The PDK used here is IHP SG13G2 with a modified .lib file: the timing, capacitance and power values were changed, while the .lef, .gds and wire RC files are unchanged. All results below are for the modified .lib, and differ from what the original PDK gives.

$ cat src/rtl/hash_jtree_stream.sv
// Elastic sample-jitter stage: XOR-fold hash of each sample position is masked
// by the MSAA mode and ORed into the sub-pixel bits, then carried through a valid/ready pipeline.
module hash_jtree_stream #(
  parameter int SIGFIG      = 24,
  parameter int RADIX       = 10,
  parameter int VERTS       = 3,
  parameter int AXIS        = 3,
  parameter int COLORS      = 3,
  parameter int NUM_SAMPLES = 4,
  parameter int PIPE_DEPTH  = 3
) (
  input  logic                                          clk,
  input  logic                                          rst,
  input  logic                                          in_valid_R14H,
  output logic                                          in_ready_R14H,
  input  logic signed [VERTS-1:0][AXIS-1:0][SIGFIG-1:0] tri_R14S,
  input  logic [COLORS-1:0][SIGFIG-1:0]                 color_R14U,
  input  logic signed [NUM_SAMPLES-1:0][1:0][SIGFIG-1:0] sample_R14S,
  input  logic [NUM_SAMPLES-1:0]                        validSamp_R14H,
  input  logic [3:0]                                    subSample_RnnnnU,
  input  logic                                          jitterEn_RnnnnH,
  output logic                                          out_valid_R16H,
  input  logic                                          out_ready_R16H,
  output logic signed [VERTS-1:0][AXIS-1:0][SIGFIG-1:0] tri_R16S,
  output logic [COLORS-1:0][SIGFIG-1:0]                 color_R16U,
  output logic signed [NUM_SAMPLES-1:0][1:0][SIGFIG-1:0] sample_R16S,
  output logic [NUM_SAMPLES-1:0]                        validSamp_R16H,
  output logic                                          modeErr_RnnnnH
);

  localparam int W   = RADIX - 2;
  localparam int HW  = 2 * (SIGFIG - 4);
  localparam int NCH = (HW + W - 1) / W;
  localparam int PW  = NCH * W;

  typedef struct packed {
    logic [VERTS-1:0][AXIS-1:0][SIGFIG-1:0]  tri_s;
    logic [COLORS-1:0][SIGFIG-1:0]           color_u;
    logic [NUM_SAMPLES-1:0][1:0][SIGFIG-1:0] samp_s;
    logic [NUM_SAMPLES-1:0]                  vs;
  } pay_t;

  // Handshake: a stage transfers on an edge where its valid and the downstream
  // ready are both high; a stage with a held item never changes until it transfers.
  logic [PIPE_DEPTH-1:0]        v_q, v_d;
  pay_t [PIPE_DEPTH-1:0]        pay_q, pay_d;
  logic                         mode_err_q, mode_err_d;
  logic [PIPE_DEPTH-1:0]        rdy;
  logic [W-1:0]                 mask;
  logic                         mode_ok;
  logic [NUM_SAMPLES-1:0][1:0][SIGFIG-1:0] jit;
  pay_t                         stage_in;

  function automatic logic [W-1:0] fold(input logic [SIGFIG-5:0] lo,
                                        input logic [SIGFIG-5:0] hi);
    logic [PW-1:0] h;
    h         = '0;
    h[HW-1:0] = {hi, lo};
    fold      = '0;
    for (int k = 0; k < NCH; k++) fold = fold ^ h[k*W +: W];
  endfunction

  always_comb begin
    mask    = '0;
    mode_ok = 1'b1;
    case (subSample_RnnnnU)
      4'b1000: mask = {W{1'b1}};
      4'b0100: mask = {W{1'b1}} >> 1;
      4'b0010: mask = {W{1'b1}} >> 2;
      4'b0001: mask = {W{1'b1}} >> 3;
      default: mode_ok = 1'b0;
    endcase
  end

  // x folds {y,x} and y folds {x,y}; only the jitter field [RADIX-1:2] is touched.
  always_comb begin
    jit = sample_R14S;
    if (jitterEn_RnnnnH) begin
      for (int i = 0; i < NUM_SAMPLES; i++) begin
        jit[i][0][RADIX-1:2] = sample_R14S[i][0][RADIX-1:2] |
          (fold(sample_R14S[i][0][SIGFIG-1:4], sample_R14S[i][1][SIGFIG-1:4]) & mask);
        jit[i][1][RADIX-1:2] = sample_R14S[i][1][RADIX-1:2] |
          (fold(sample_R14S[i][1][SIGFIG-1:4], sample_R14S[i][0][SIGFIG-1:4]) & mask);
      end
    end
  end

  assign stage_in = '{tri_s: tri_R14S, color_u: color_R14U, samp_s: jit, vs: validSamp_R14H};

  // Stage k can load if it or any stage after it is empty, or the sink is ready.
  always_comb begin
    rdy = '0;
    for (int k = 0; k < PIPE_DEPTH; k++) begin
      rdy[k] = out_ready_R16H;
      for (int j = k; j < PIPE_DEPTH; j++) begin
        if (!v_q[j]) rdy[k] = 1'b1;
      end
    end
  end

  always_comb begin
    v_d        = v_q;
    pay_d      = pay_q;
    mode_err_d = mode_err_q;
    if (rdy[0]) v_d[0] = in_valid_R14H;
    if (rdy[0] && in_valid_R14H) begin
      pay_d[0] = stage_in;
      if (!mode_ok) mode_err_d = 1'b1;
    end
    for (int k = 1; k < PIPE_DEPTH; k++) begin
      if (rdy[k]) v_d[k] = v_q[k-1];
      if (rdy[k] && v_q[k-1]) pay_d[k] = pay_q[k-1];
    end
  end

  always_ff @(posedge clk or negedge rst) begin
    if (!rst) begin
      v_q        <= '0;
      pay_q      <= '0;
      mode_err_q <= 1'b0;
    end else begin
      v_q        <= v_d;
      pay_q      <= pay_d;
      mode_err_q <= mode_err_d;
    end
  end

  assign in_ready_R14H  = rdy[0];
  assign out_valid_R16H = v_q[PIPE_DEPTH-1];
  assign tri_R16S       = pay_q[PIPE_DEPTH-1].tri_s;
  assign color_R16U     = pay_q[PIPE_DEPTH-1].color_u;
  assign sample_R16S    = pay_q[PIPE_DEPTH-1].samp_s;
  assign validSamp_R16H = pay_q[PIPE_DEPTH-1].vs;
  assign modeErr_RnnnnH = mode_err_q;

endmodule
$ cat config.mk
export PLATFORM = ihp-sg13g2
export DESIGN_NAME = hash_jtree_stream
export DESIGN_NICKNAME = d
export VERILOG_FILES = /design/src/rtl/hash_jtree_stream.sv
export SDC_FILE = /design/constraint.sdc
export NUM_CORES = 2
export LEC_CHECK = 0
export ABC_CLOCK_PERIOD_IN_PS = 3200
export BUFFER_PORTS_ARGS = -buffer_cell sg13g2_buf_2
export CAP_MARGIN = 20
export CORE_ASPECT_RATIO = 1.4
export CORE_MARGIN = 18
export CORE_UTILIZATION = 60
export CTS_CLUSTER_DIAMETER = 150
export DETAILED_ROUTE_END_ITERATION = 6
export LIB_FILES = /design/modified/sg13g2_stdcell_typ_1p20V_25C.lib
export PLACE_DENSITY = 0.89
export SLEW_MARGIN = 30
export SYNTH_ARGS = -nofsm -noshare
export SYNTH_HDL_FRONTEND = slang
export SYNTH_SLANG_ARGS = --single-unit
$ cat constraint.sdc
create_clock -name clk -period 3.2 [get_ports clk]
set_input_delay 0.64 -clock clk [delete_from_list [all_inputs] [get_ports clk]]
set_output_delay 0.64 -clock clk [all_outputs]
set_load 0.02 [all_outputs]
$ cat ihp-sg13g2_excerpts/config.mk
# Some lines of ihp-sg13g2/config.mk
# A value set with ?= is a default, which the design's own settings replace.
export DONT_USE_CELLS += \
sg13g2_lgcp_1 \
sg13g2_sighold \
sg13g2_slgcp_1 \
sg13g2_dfrbp_2
export MIN_ROUTING_LAYER    ?= Metal2
export MAX_ROUTING_LAYER    ?= Metal5
$ cat ihp-sg13g2_excerpts/tech.lef
# Some lines of ihp-sg13g2/lef/sg13g2_tech.lef
LAYER Metal1
  TYPE ROUTING ;
  DIRECTION HORIZONTAL ;
  PITCH 0.42 ;
  WIDTH 0.16 ;
END Metal1
LAYER Metal2
  TYPE ROUTING ;
  DIRECTION VERTICAL ;
  PITCH 0.48 ;
  WIDTH 0.20 ;
END Metal2
LAYER Metal3
  TYPE ROUTING ;
  DIRECTION HORIZONTAL ;
  PITCH 0.42 ;
  WIDTH 0.20 ;
END Metal3
LAYER Metal4
  TYPE ROUTING ;
  DIRECTION VERTICAL ;
  PITCH 0.48 ;
  WIDTH 0.20 ;
END Metal4
LAYER Metal5
  TYPE ROUTING ;
  DIRECTION HORIZONTAL ;
  PITCH 0.42 ;
  WIDTH 0.20 ;
END Metal5
# Some lines of ihp-sg13g2/lef/sg13g2_stdcell.lef
SITE CoreSite
  CLASS CORE ;
  SIZE 0.48 BY 3.78 ;
END CoreSite
$ cat ihp-sg13g2_excerpts/setRC.tcl
# Some lines of ihp-sg13g2/setRC.tcl
# kohm/um and pF/um, for estimates until the routed wires are extracted.
set_layer_rc -layer Metal2 -resistance 2.53519E-03 -capacitance 1.69121E-04
set_layer_rc -layer Metal3 -resistance 1.54329E-03 -capacitance 1.82832E-04
set_layer_rc -layer Metal4 -resistance 6.31424E-04 -capacitance 1.66454E-04
set_layer_rc -layer Metal5 -resistance 6.84051E-04 -capacitance 8.57431E-05
set_wire_rc -signal -resistance 2.07259E-03 -capacitance 1.73072E-04
set_wire_rc -clock -resistance 2.48603E-03 -capacitance 1.44812E-04
$ cat ihp-sg13g2_excerpts/modified/cells.lib
/* modified .lib: these are not the original PDK's values */
/* Excerpt of the modified library that the flow read. Cells: for some kinds of gate, the type with
   the most instances after synthesis. It also covers part of the worst setup path after layout.
   Delay tables are given for some arcs of that path, cut to the rows and columns near its slews and
   loads. Of an arc's conditions, only those that set its delay on the path are kept. Further tables
   are examples, with their first few index points only. Other cells, attributes and tables are
   omitted. */
/* /design/modified/sg13g2_stdcell_typ_1p20V_25C.lib (modified) */
library (sg13g2_stdcell_typ_1p20V_25C) {
  delay_model : table_lookup;
  capacitive_load_unit (1,pf);
  leakage_power_unit : "1pW";
  time_unit : "1ns";
  voltage_unit : "1V";
  nom_voltage : 1.2;
  power_lut_template (POWER_7x7ds1) {
    variable_1 : input_transition_time;
    variable_2 : total_output_net_capacitance;
  }
  lu_table_template (TIMING_DELAY_7x7ds1) {
    variable_1 : input_net_transition;
    variable_2 : total_output_net_capacitance;
  }
  power_lut_template (passive_POWER_7x1ds1) {
    variable_1 : input_transition_time;
  }
  cell (sg13g2_a21o_1) {
    area : 12.7008;
    cell_leakage_power : 166.211;
    pin (X) {
      direction : "output";
      function : "((A1*A2)+B1)";
      timing () {
        related_pin : "B1";
        timing_sense : positive_unate;
        timing_type : combinational;
        when : "(A1 * !A2)";
        cell_fall (TIMING_DELAY_7x7ds1) {
          index_1 ("0.0186, 0.0966");
          index_2 ("0.001, 0.0234");
          values ( \
            "0.0928444, 0.159396", \
            "0.126227, 0.193161" \
          );
        }
      }
    }
    pin (A1) {
      direction : "input";
      capacitance : 0.00217406;
    }
    pin (A2) {
      direction : "input";
      capacitance : 0.00224587;
    }
    pin (B1) {
      direction : "input";
      capacitance : 0.0021053;
    }
  }
  cell (sg13g2_and2_1) {
    area : 9.072;
    cell_leakage_power : 283.477;
    pin (X) {
      direction : "output";
      function : "(A*B)";
      timing () {
        related_pin : "A";
        timing_sense : positive_unate;
        timing_type : combinational;
        cell_rise (TIMING_DELAY_7x7ds1) {
          index_1 ("0.0186, 0.0966, 0.174");
          index_2 ("0.001, 0.0234");
          values ( \
            "0.0583418, 0.118872", \
            "0.0866687, 0.148056", \
            "0.105258, 0.167372" \
          );
        }
      }
    }
    pin (A) {
      direction : "input";
      capacitance : 0.00195777;
    }
    pin (B) {
      direction : "input";
      capacitance : 0.00195281;
    }
  }
  cell (sg13g2_buf_1) {
    area : 7.2576;
    cell_leakage_power : 202.983;
    pin (X) {
      direction : "output";
      function : "A";
      timing () {
        related_pin : "A";
        timing_sense : positive_unate;
        timing_type : combinational;
        cell_rise (TIMING_DELAY_7x7ds1) {
          index_1 ("0.0966, 0.174, 0.3294");
          index_2 ("0.039, 0.0648, 0.108");
          values ( \
            "0.208305, 0.285865, 0.415826", \
            "0.23149, 0.309181, 0.438968", \
            "0.265881, 0.343221, 0.472855" \
          );
        }
      }
      internal_power () {
        related_pin : "A";
        rise_power (POWER_7x7ds1) {
          index_1 ("0.0186, 0.0966, 0.174");
          index_2 ("0.001, 0.0234");
          values ( \
            "0.00377152, 0.00404212", \
            "0.00359241, 0.00381421", \
            "0.00361749, 0.0037802" \
          );
        }
      }
    }
    pin (A) {
      direction : "input";
      capacitance : 0.00178808;
    }
  }
  cell (sg13g2_buf_2) {
    area : 9.072;
    pin (X) {
      direction : "output";
      function : "A";
      timing () {
        related_pin : "A";
        timing_sense : positive_unate;
        timing_type : combinational;
        cell_fall (TIMING_DELAY_7x7ds1) {
          index_1 ("0.0186, 0.0966, 0.174");
          index_2 ("0.001, 0.0468");
          values ( \
            "0.0659315, 0.132373", \
            "0.105115, 0.172961", \
            "0.130877, 0.20078" \
          );
        }
      }
    }
    pin (A) {
      direction : "input";
      capacitance : 0.00206922;
    }
  }
  cell (sg13g2_dfrbpq_1) {
    area : 48.9888;
    cell_leakage_power : 980.191;
    pin (Q) {
      direction : "output";
      function : "IQ";
      timing () {
        related_pin : "CLK";
        timing_sense : non_unate;
        timing_type : rising_edge;
        cell_rise (TIMING_DELAY_7x7ds1) {
          index_1 ("0.0186, 0.0966");
          index_2 ("0.001, 0.0234");
          values ( \
            "0.201642, 0.285807", \
            "0.250109, 0.335016" \
          );
        }
      }
    }
    pin (CLK) {
      direction : "input";
      capacitance : 0.00290816;
      internal_power () {
        rise_power (passive_POWER_7x1ds1) {
          index_1 ("0.0186, 0.0966");
          values ( \
            "0.00916884, 0.00884821" \
          );
        }
      }
    }
    pin (D) {
      direction : "input";
      capacitance : 0.0014906;
    }
    pin (RESET_B) {
      direction : "input";
      capacitance : 0.00534099;
    }
    ff (IQ,IQN) {
      clear : "RESET_B'";
      clocked_on : "CLK";
      next_state : "D";
    }
  }
  cell (sg13g2_inv_1) {
    area : 5.4432;
    cell_leakage_power : 104.585;
    pin (Y) {
      direction : "output";
      function : "!(A)";
      timing () {
        related_pin : "A";
        timing_sense : negative_unate;
        timing_type : combinational;
        cell_rise (TIMING_DELAY_7x7ds1) {
          index_1 ("0.0186, 0.0966, 0.174");
          index_2 ("0.001, 0.0234, 0.039");
          values ( \
            "0.0195365, 0.0806521, 0.12173", \
            "0.0378417, 0.12101, 0.163725", \
            "0.0469863, 0.152978, 0.200675" \
          );
        }
      }
    }
    pin (A) {
      direction : "input";
      capacitance : 0.00235131;
    }
  }
  cell (sg13g2_mux2_1) {
    area : 18.144;
    cell_leakage_power : 401.533;
    pin (X) {
      direction : "output";
      function : "(!S*A0)+(S*A1)";
      timing () {
        related_pin : "S";
        timing_sense : negative_unate;
        timing_type : combinational;
        when : "(A0 * !A1)";
        cell_fall (TIMING_DELAY_7x7ds1) {
          index_1 ("0.0966, 0.174, 0.3294");
          index_2 ("0.001, 0.0234, 0.039");
          values ( \
            "0.158233, 0.218957, 0.252306", \
            "0.177805, 0.238421, 0.271907", \
            "0.205879, 0.266582, 0.299976" \
          );
        }
      }
      internal_power () {
        related_pin : "S";
        rise_power (POWER_7x7ds1) {
          index_1 ("0.0186, 0.0966");
          index_2 ("0.001, 0.0234, 0.039");
          values ( \
            "0.00698911, 0.00728217, 0.00730335", \
            "0.00691878, 0.00719698, 0.00724195" \
          );
        }
      }
    }
    pin (A0) {
      direction : "input";
      capacitance : 0.00269713;
    }
    pin (A1) {
      direction : "input";
      capacitance : 0.00279807;
    }
    pin (S) {
      direction : "input";
      capacitance : 0.0048988;
    }
  }
  cell (sg13g2_nand2_1) {
    area : 7.2576;
    cell_leakage_power : 116.994;
    pin (Y) {
      direction : "output";
      function : "!(A*B)";
    }
    pin (A) {
      direction : "input";
      capacitance : 0.00230874;
    }
    pin (B) {
      direction : "input";
      capacitance : 0.0023825;
    }
  }
  cell (sg13g2_nand3b_1) {
    area : 12.7008;
    pin (Y) {
      direction : "output";
      function : "!(!A_N*B*C)";
      timing () {
        related_pin : "A_N";
        timing_sense : positive_unate;
        timing_type : combinational;
        cell_fall (TIMING_DELAY_7x7ds1) {
          index_1 ("0.0186, 0.0966");
          index_2 ("0.001, 0.0234");
          values ( \
            "0.114984, 0.323226", \
            "0.162641, 0.370912" \
          );
        }
      }
    }
    pin (A_N) {
      direction : "input";
      capacitance : 0.00177805;
    }
    pin (B) {
      direction : "input";
      capacitance : 0.00237847;
    }
    pin (C) {
      direction : "input";
      capacitance : 0.00239187;
    }
  }
  cell (sg13g2_nor3_1) {
    area : 9.072;
    cell_leakage_power : 113.15;
    pin (Y) {
      direction : "output";
      function : "!(A+B+C)";
      timing () {
        related_pin : "A";
        timing_sense : negative_unate;
        timing_type : combinational;
        cell_rise (TIMING_DELAY_7x7ds1) {
          index_1 ("0.0186, 0.0966, 0.174");
          index_2 ("0.001, 0.0234, 0.039");
          values ( \
            "0.0959583, 0.344503, 0.515178", \
            "0.127925, 0.37873, 0.54994", \
            "0.147339, 0.405854, 0.577331" \
          );
        }
      }
    }
    pin (A) {
      direction : "input";
      capacitance : 0.00234856;
    }
    pin (B) {
      direction : "input";
      capacitance : 0.00235736;
    }
    pin (C) {
      direction : "input";
      capacitance : 0.00226103;
    }
  }
  cell (sg13g2_o21ai_1) {
    area : 9.072;
    cell_leakage_power : 264.678;
    pin (Y) {
      direction : "output";
      function : "!((A1+A2)*B1)";
      timing () {
        related_pin : "A2";
        timing_sense : negative_unate;
        timing_type : combinational;
        cell_rise (TIMING_DELAY_7x7ds1) {
          index_1 ("0.0186, 0.0966");
          index_2 ("0.039, 0.0648, 0.108");
          values ( \
            "0.275176, 0.425942, 0.677666", \
            "0.305759, 0.456625, 0.708929" \
          );
        }
      }
    }
    pin (A1) {
      direction : "input";
      capacitance : 0.00246123;
    }
    pin (A2) {
      direction : "input";
      capacitance : 0.00243864;
    }
    pin (B1) {
      direction : "input";
      capacitance : 0.00234303;
    }
  }
  cell (sg13g2_or2_1) {
    area : 9.072;
    cell_leakage_power : 133.278;
    pin (X) {
      direction : "output";
      function : "(A+B)";
      timing () {
        related_pin : "A";
        timing_sense : positive_unate;
        timing_type : combinational;
        cell_rise (TIMING_DELAY_7x7ds1) {
          index_1 ("0.0186, 0.0966, 0.174");
          index_2 ("0.001, 0.0234");
          values ( \
            "0.057494, 0.124788", \
            "0.095401, 0.163229", \
            "0.119847, 0.188561" \
          );
        }
      }
    }
    pin (A) {
      direction : "input";
      capacitance : 0.00214781;
    }
    pin (B) {
      direction : "input";
      capacitance : 0.00199849;
    }
  }
  cell (sg13g2_xnor2_1) {
    area : 14.5152;
    cell_leakage_power : 237.616;
    pin (Y) {
      direction : "output";
      function : "!(A^B)";
      timing () {
        related_pin : "A";
        timing_sense : non_unate;
        timing_type : combinational;
        cell_rise (TIMING_DELAY_7x7ds1) {
          index_1 ("0.0186, 0.0966, 0.174");
          index_2 ("0.001, 0.0234, 0.039");
          values ( \
            "0.0516763, 0.177094, 0.26253", \
            "0.0778409, 0.207654, 0.293435", \
            "0.0940948, 0.234049, 0.320571" \
          );
        }
      }
    }
    pin (A) {
      direction : "input";
      capacitance : 0.00455365;
    }
    pin (B) {
      direction : "input";
      capacitance : 0.00412153;
    }
  }
}
Results with the modified .lib:
======== Yosys cells after proc, flatten, opt, wreduce, memory -nomap -nowiden ========
Cells that the tools add are included.
word-level totals
  input port bits ......................... 493
  output and inout port bits .............. 487
  word-level logic and storage cells ...... 141
  register bits after elaboration ......... 1,456
operators by class
  reductions and logical operators ........ 5
  equal/unequal tests ..................... 4
  bitwise logic cells ..................... 49
  muxes and demuxes ....................... 16
operators by type and width
  cell                number
  $xor 8x8->8         32
  $and 8x8->8         8
  $mux 8              8
  $or 8x8->8          8
  $pmux 8 s4          1
  $mux 1              7
  $eq 4x1->1 const B  1
  $eq 4x2->1 const B  1
  $eq 4x3->1 const B  1
  $eq 4x4->1 const B  1
  $reduce_or 4->1     1
  $logic_and 1x1->1   3
  $reduce_and 2->1    1
  $not 1->1           1

======== Longest topological paths before layout ========
  word-level depth ........................ 7
  depth in mapped cells ................... 9

======== Least setup slack after synthesis ========
No wires, ideal clock.
  path kind ............................... input-to-output
  from .................................... input port out_ready_R16H
  to ...................................... output port in_ready_R14H
  cell stages on the path ................. 4
  data arrival time ....................... 1,094 ps
  setup slack ............................. 1,466 ps
  buffers on the path ..................... 2
  path through ............................ nand3b_1 > buf_4 > or2_1 > buf_1
between the ends
  cells in the longest elaborated chain, start to end .. 3
ends and longest elaborated chain
  item                 RTL line  RTL
  start, declared      23        input logic out_ready_R16H,
  $mux 1 (3 in a row)  96        if (!v_q[j]) rdy[k] = 1'b1;
  end, declared        15        output logic in_ready_R14H,
No other way between the ends.

======== Final worst setup path ========
  from .................................... input port out_ready_R16H
  to ...................................... register pay_q[59] (netlist name)
between the ends
  cells in the longest elaborated chain, start to end .. 4
ends and longest elaborated chain
  item                  RTL line  RTL
  $mux 1 (3 in a row)   96
  $logic_and 1x1->1     106       if (rdy[0] && in_valid_R14H) begin
  end signal, assigned  123       pay_q <= pay_d;
  end, declared         46        pay_t [PIPE_DEPTH-1:0] pay_q, pay_d;
No other way between the ends.
A chain may end at the register's enable or synchronous reset.

======== Cells and area after synthesis, for the excerpt's cell types ========
cells by type
  library cell      number  area (µm²)
  dfrbpq_1          1,456   71,327.7
  mux2_1            1,436   26,054.8
  buf_1             488     3,541.7
  xnor2_1           121     1,756.3
  a21o_1            50      635.0
  o21ai_1           36      326.6
  inv_1             33      179.6
  buf_2             24      217.7
  nand2_1           17      123.4
  nor3_1            3       27.2
  or2_1             3       27.2
  and2_1            2       18.1
  nand3b_1          1       12.7
  other types (10)  179     4,080.6
  all cells         3,849   108,328.8

======== Cell delays on the worst setup path of the routed design ========
Extracted parasitics: loads include the wires, and delays are computed at the effective capacitance, not at the whole load.
launch
  path kind ............................... input-to-reg
  input arrival ........................... 0.6400 ns
arc by arc
  library cell  pins      edge in and out  input wire delay (ns)  input slew (ns)  load capacitance (pF)  arc delay (ns)  arrival at the output (ns)
  buf_2         A -> X    fall -> fall     0.0000                 0.0000           0.0167                 0.0791          0.7191
  nand3b_1      A_N -> Y  fall -> fall     0.0005                 0.0400           0.0113                 0.2238          0.9434
  buf_1         A -> X    fall -> fall     0.0001                 0.1800           0.0149                 0.1539          1.0974
  o21ai_1       A2 -> Y   fall -> rise     0.0002                 0.0624           0.0866                 0.5686          1.6662
  buf_2         A -> X    rise -> rise     0.0018                 0.7294           0.0711                 0.3572          2.0252
  buf_1         A -> X    rise -> rise     0.0019                 0.1691           0.0508                 0.2651          2.2922
  buf_2         A -> X    rise -> rise     0.0005                 0.2284           0.0596                 0.2390          2.5316
  mux2_1        S -> X    rise -> fall     0.0002                 0.1395           0.0089                 0.1904          2.7222
  a21o_1        B1 -> X   fall -> fall     0.0001                 0.0467           0.0026                 0.1096          2.8320
at the end point
  data arrival time ....................... 2.8320 ns
  data required time ...................... 3.4790 ns
  setup slack ............................. 0.6471 ns

Results with the modified .lib:
==> flow_summary.ini <==
[floorplanning]
die_y_um = 538.8
start_util_pct = 60.55
nWellTaps = 0
row_count = 132
horizontal_die_dimension_um = 395.1
num_io_pins = 980
area_of_the_core_mm2 = 0.1789
die_area_mm2 = 0.2129

[pwr]
power.leakage_nw = 6806
peakVddDrop_mv = 4.687
power-per-cell-area_mw_per_mm2 = 385.1
total_power_mw = 47.99

[timing]
totalNegativeSetupSlack_ns = 0
timing.slew.headroom_pct = 43.30
fin_crit_sh_pct = 79.78
finalClockSkew_ns = 0.02579
rsz0062_at_grt = no
report.final.setup_viol = 0
clock.fmax_mhz = 391.7
timing.final.crit_period_ns = 2.553
fanout_violations = 1
worst_slack_ns = 0.6471
hold_violations = 0
transition_time_of_the_tightest_slew_check_pin_ns = 1.422
timing_max_transition_violations_final = 0

[setup_path]
arrival_time_at_the_worst_endpoint_ns = 2.83
worstPathMaxFanout = 8
critPathKind = primary input to flop
endpoint_kind = flop
timing.critical_path.from_type = primary input
worst_ep_required_time_ns = 3.48

[final_layout]
syn_to_final_growth_pct = 15.05
drive_above_1_share_pct = 25.71
nets = 5433
filler_cell_count = 6223
diodes = 0

[grt]
remaining_overflow_grt = 0
initial_antenna_violation_count = 5
largest_net_degree_at_the_start_of_global_routing = 17
first_global_vias = 36250
wire_length_of_the_first_global_routing_pass_um = 330100
track_usage_pct = 13.77

[synth]
synth.cell_area_mm2 = 0.1083
synth_top_area_share_pct = 65.84
postSynthAreaPerCell_um2 = 28.14
synth_most_common_cell = dfrbpq_1
number_of_warnings_issued_by_yosys = 1
synth_cell_type_count = 23
seq_area_frac_synth_pct = 65.84
synthesis.nets = 4342
commonest_register_cell_after_synthesis = dfrbpq_1
yosys-top-cells-area = dfrbpq_1 66%, mux2_1 24%, buf_1 3.3%
ranking_of_synthesized_cells_by_instance_count = 1456 x dfrbpq_1, 1436 x mux2_1, 488 x buf_1
synth.ff_latch_count = 1456
synth_largest_area_cell = dfrbpq_1
synthesis.instances = 3849

[cts]
clk_latency_ns = 0.45
clock_tree.root_cell = buf_16
cts.repair_timing.setup_buffer_count = 0
clockBufferDepth = 4
cts_tree = done
ctsHtreeMaxLevel = 5
postCtsResizedCells = 0
cts_inserted_buffers = 231
clock_sinks = 1456
hold_buf_count_cts = 0
path_clk_slew_ns = 0.03

[place]
gp_routability_congestion = 0.6360
port_buffers = 979
dpl.hpwl_um = 170200
post-place-ws_ns = 0.2014

[detailed_routing]
wirelength_um = 234400
dr.first_iter.drc_count = 2548
residual_drc_count = 0
drtAntennaViolNets = 0
first_pass_iters = 5
detailroute.via_count = 34730
drt_via_density = 7.019
routed_wire_length_per_instance_um = 47.37

[run]
maxCapViolCount = 0

[hold_path]
worst_hold_path_type = flop to flop

[status]
violations = max-fanout violations
result_of_the_run = complete, but fails checks
[state kept, by name, indices dropped and copies added (netlist names)]
name / count
validSamp_R16H: 4
sample_R16S: 192
tri_R16S: 216
modeErr_RnnnnH: 1
pay_q: 968
v_q: 3
color_R16U: 72
[where the power goes]
group	total, mW	switching, mW	internal, mW
Sequential	28.0	2.27	25.7
Clock	12.4	5.20	7.22
Combinational	7.61	4.40	3.21
Total	48.0	11.9	36.1
[metrics by stage]
stage	util [%]	hold slack [ns]	instances	cell area, µm²
finish	69.66	0.3435	4948	124600
global route	69.66	0.1856	4948	124600
CTS	69.66	0.2653	4948	124600
detailed placement	63.55	0.3344	4707	113700
global placement	63.55	0.3232	4707	113700
floorplan	-	0.3192	3849	108300
[placed cells by master, fill, tap and decap left out]
cell	Yosys	routed
a21oi_1	1	1
nand2_1	17	17
buf_1	488	503
inv_1	33	33
o21ai_1	36	36
nor3_2	0	1
or3_1	1	1
nand2b_2	1	1
xnor2_1	121	121
and4_1	1	1
nand2b_1	4	4
dfrbpq_1	1456	1456
nand2_2	2	2
buf_16	21	241
nand3b_1	1	1
mux2_1	1436	1436
a21o_1	50	50
buf_2	24	1027
and2_1	2	2
or2_1	3	3
xor2_1	9	9
nor3_1	3	2
[worst max-delay path: stages]
cell and delay (ns):
buf_2 0.08, nand3b_1 0.22, buf_1 0.15, o21ai_1 0.57
buf_2 0.36, buf_1 0.27, buf_2 0.24, mux2_1 0.19
a21o_1 0.11
[final cells by class]
cell class	count	area [µm²]	area share [%]
multi-input cells	1688	29230	23.45
flip-flops and latches	1456	71330	57.23
inverters	33	179.6	0.1441
repair buffers	1530	12970	10.40
clock buffers	241	10930	8.771
[worst paths after layout]
kind	from	end	slack [ns]	cells past startpoint
setup reg to reg	v_q[1]	pay_q[59]	0.69	8
hold / removal	pay_q[30]	pay_q[514]	0.34	2
hold reg to reg	pay_q[30]	pay_q[514]	0.34	2
min in group asynchronous	rst	pay_q[55]	0.73	2
max in group asynchronous	rst	tri_R16S[1]	1.31	6
setup / recovery	out_ready_R16H	pay_q[59]	0.65	9
[cells by family (layout without fill, tap and decap cells)]
logic type      count (synthesis)  count (layout)  synth area share (%)
compound gates                 87              87                0.8961
xor+xnor                      130             130                 1.742
buf+inv                       705            1804                 7.182
flops                        1456            1456                 65.84
mux                          1436            1436                 24.05
simple gates                   35              35                0.2847
[routing by layer]
metal,wire [µm],track usage [%],vias to the layer above
Metal2,126800,35.28,17380
Metal5,231,0.02732,-
Metal4,8734,0.5554,22
Metal3,98630,20.59,1043
Metal1,-,-,16280
Note: power is estimated with default switching activity, not from simulation.
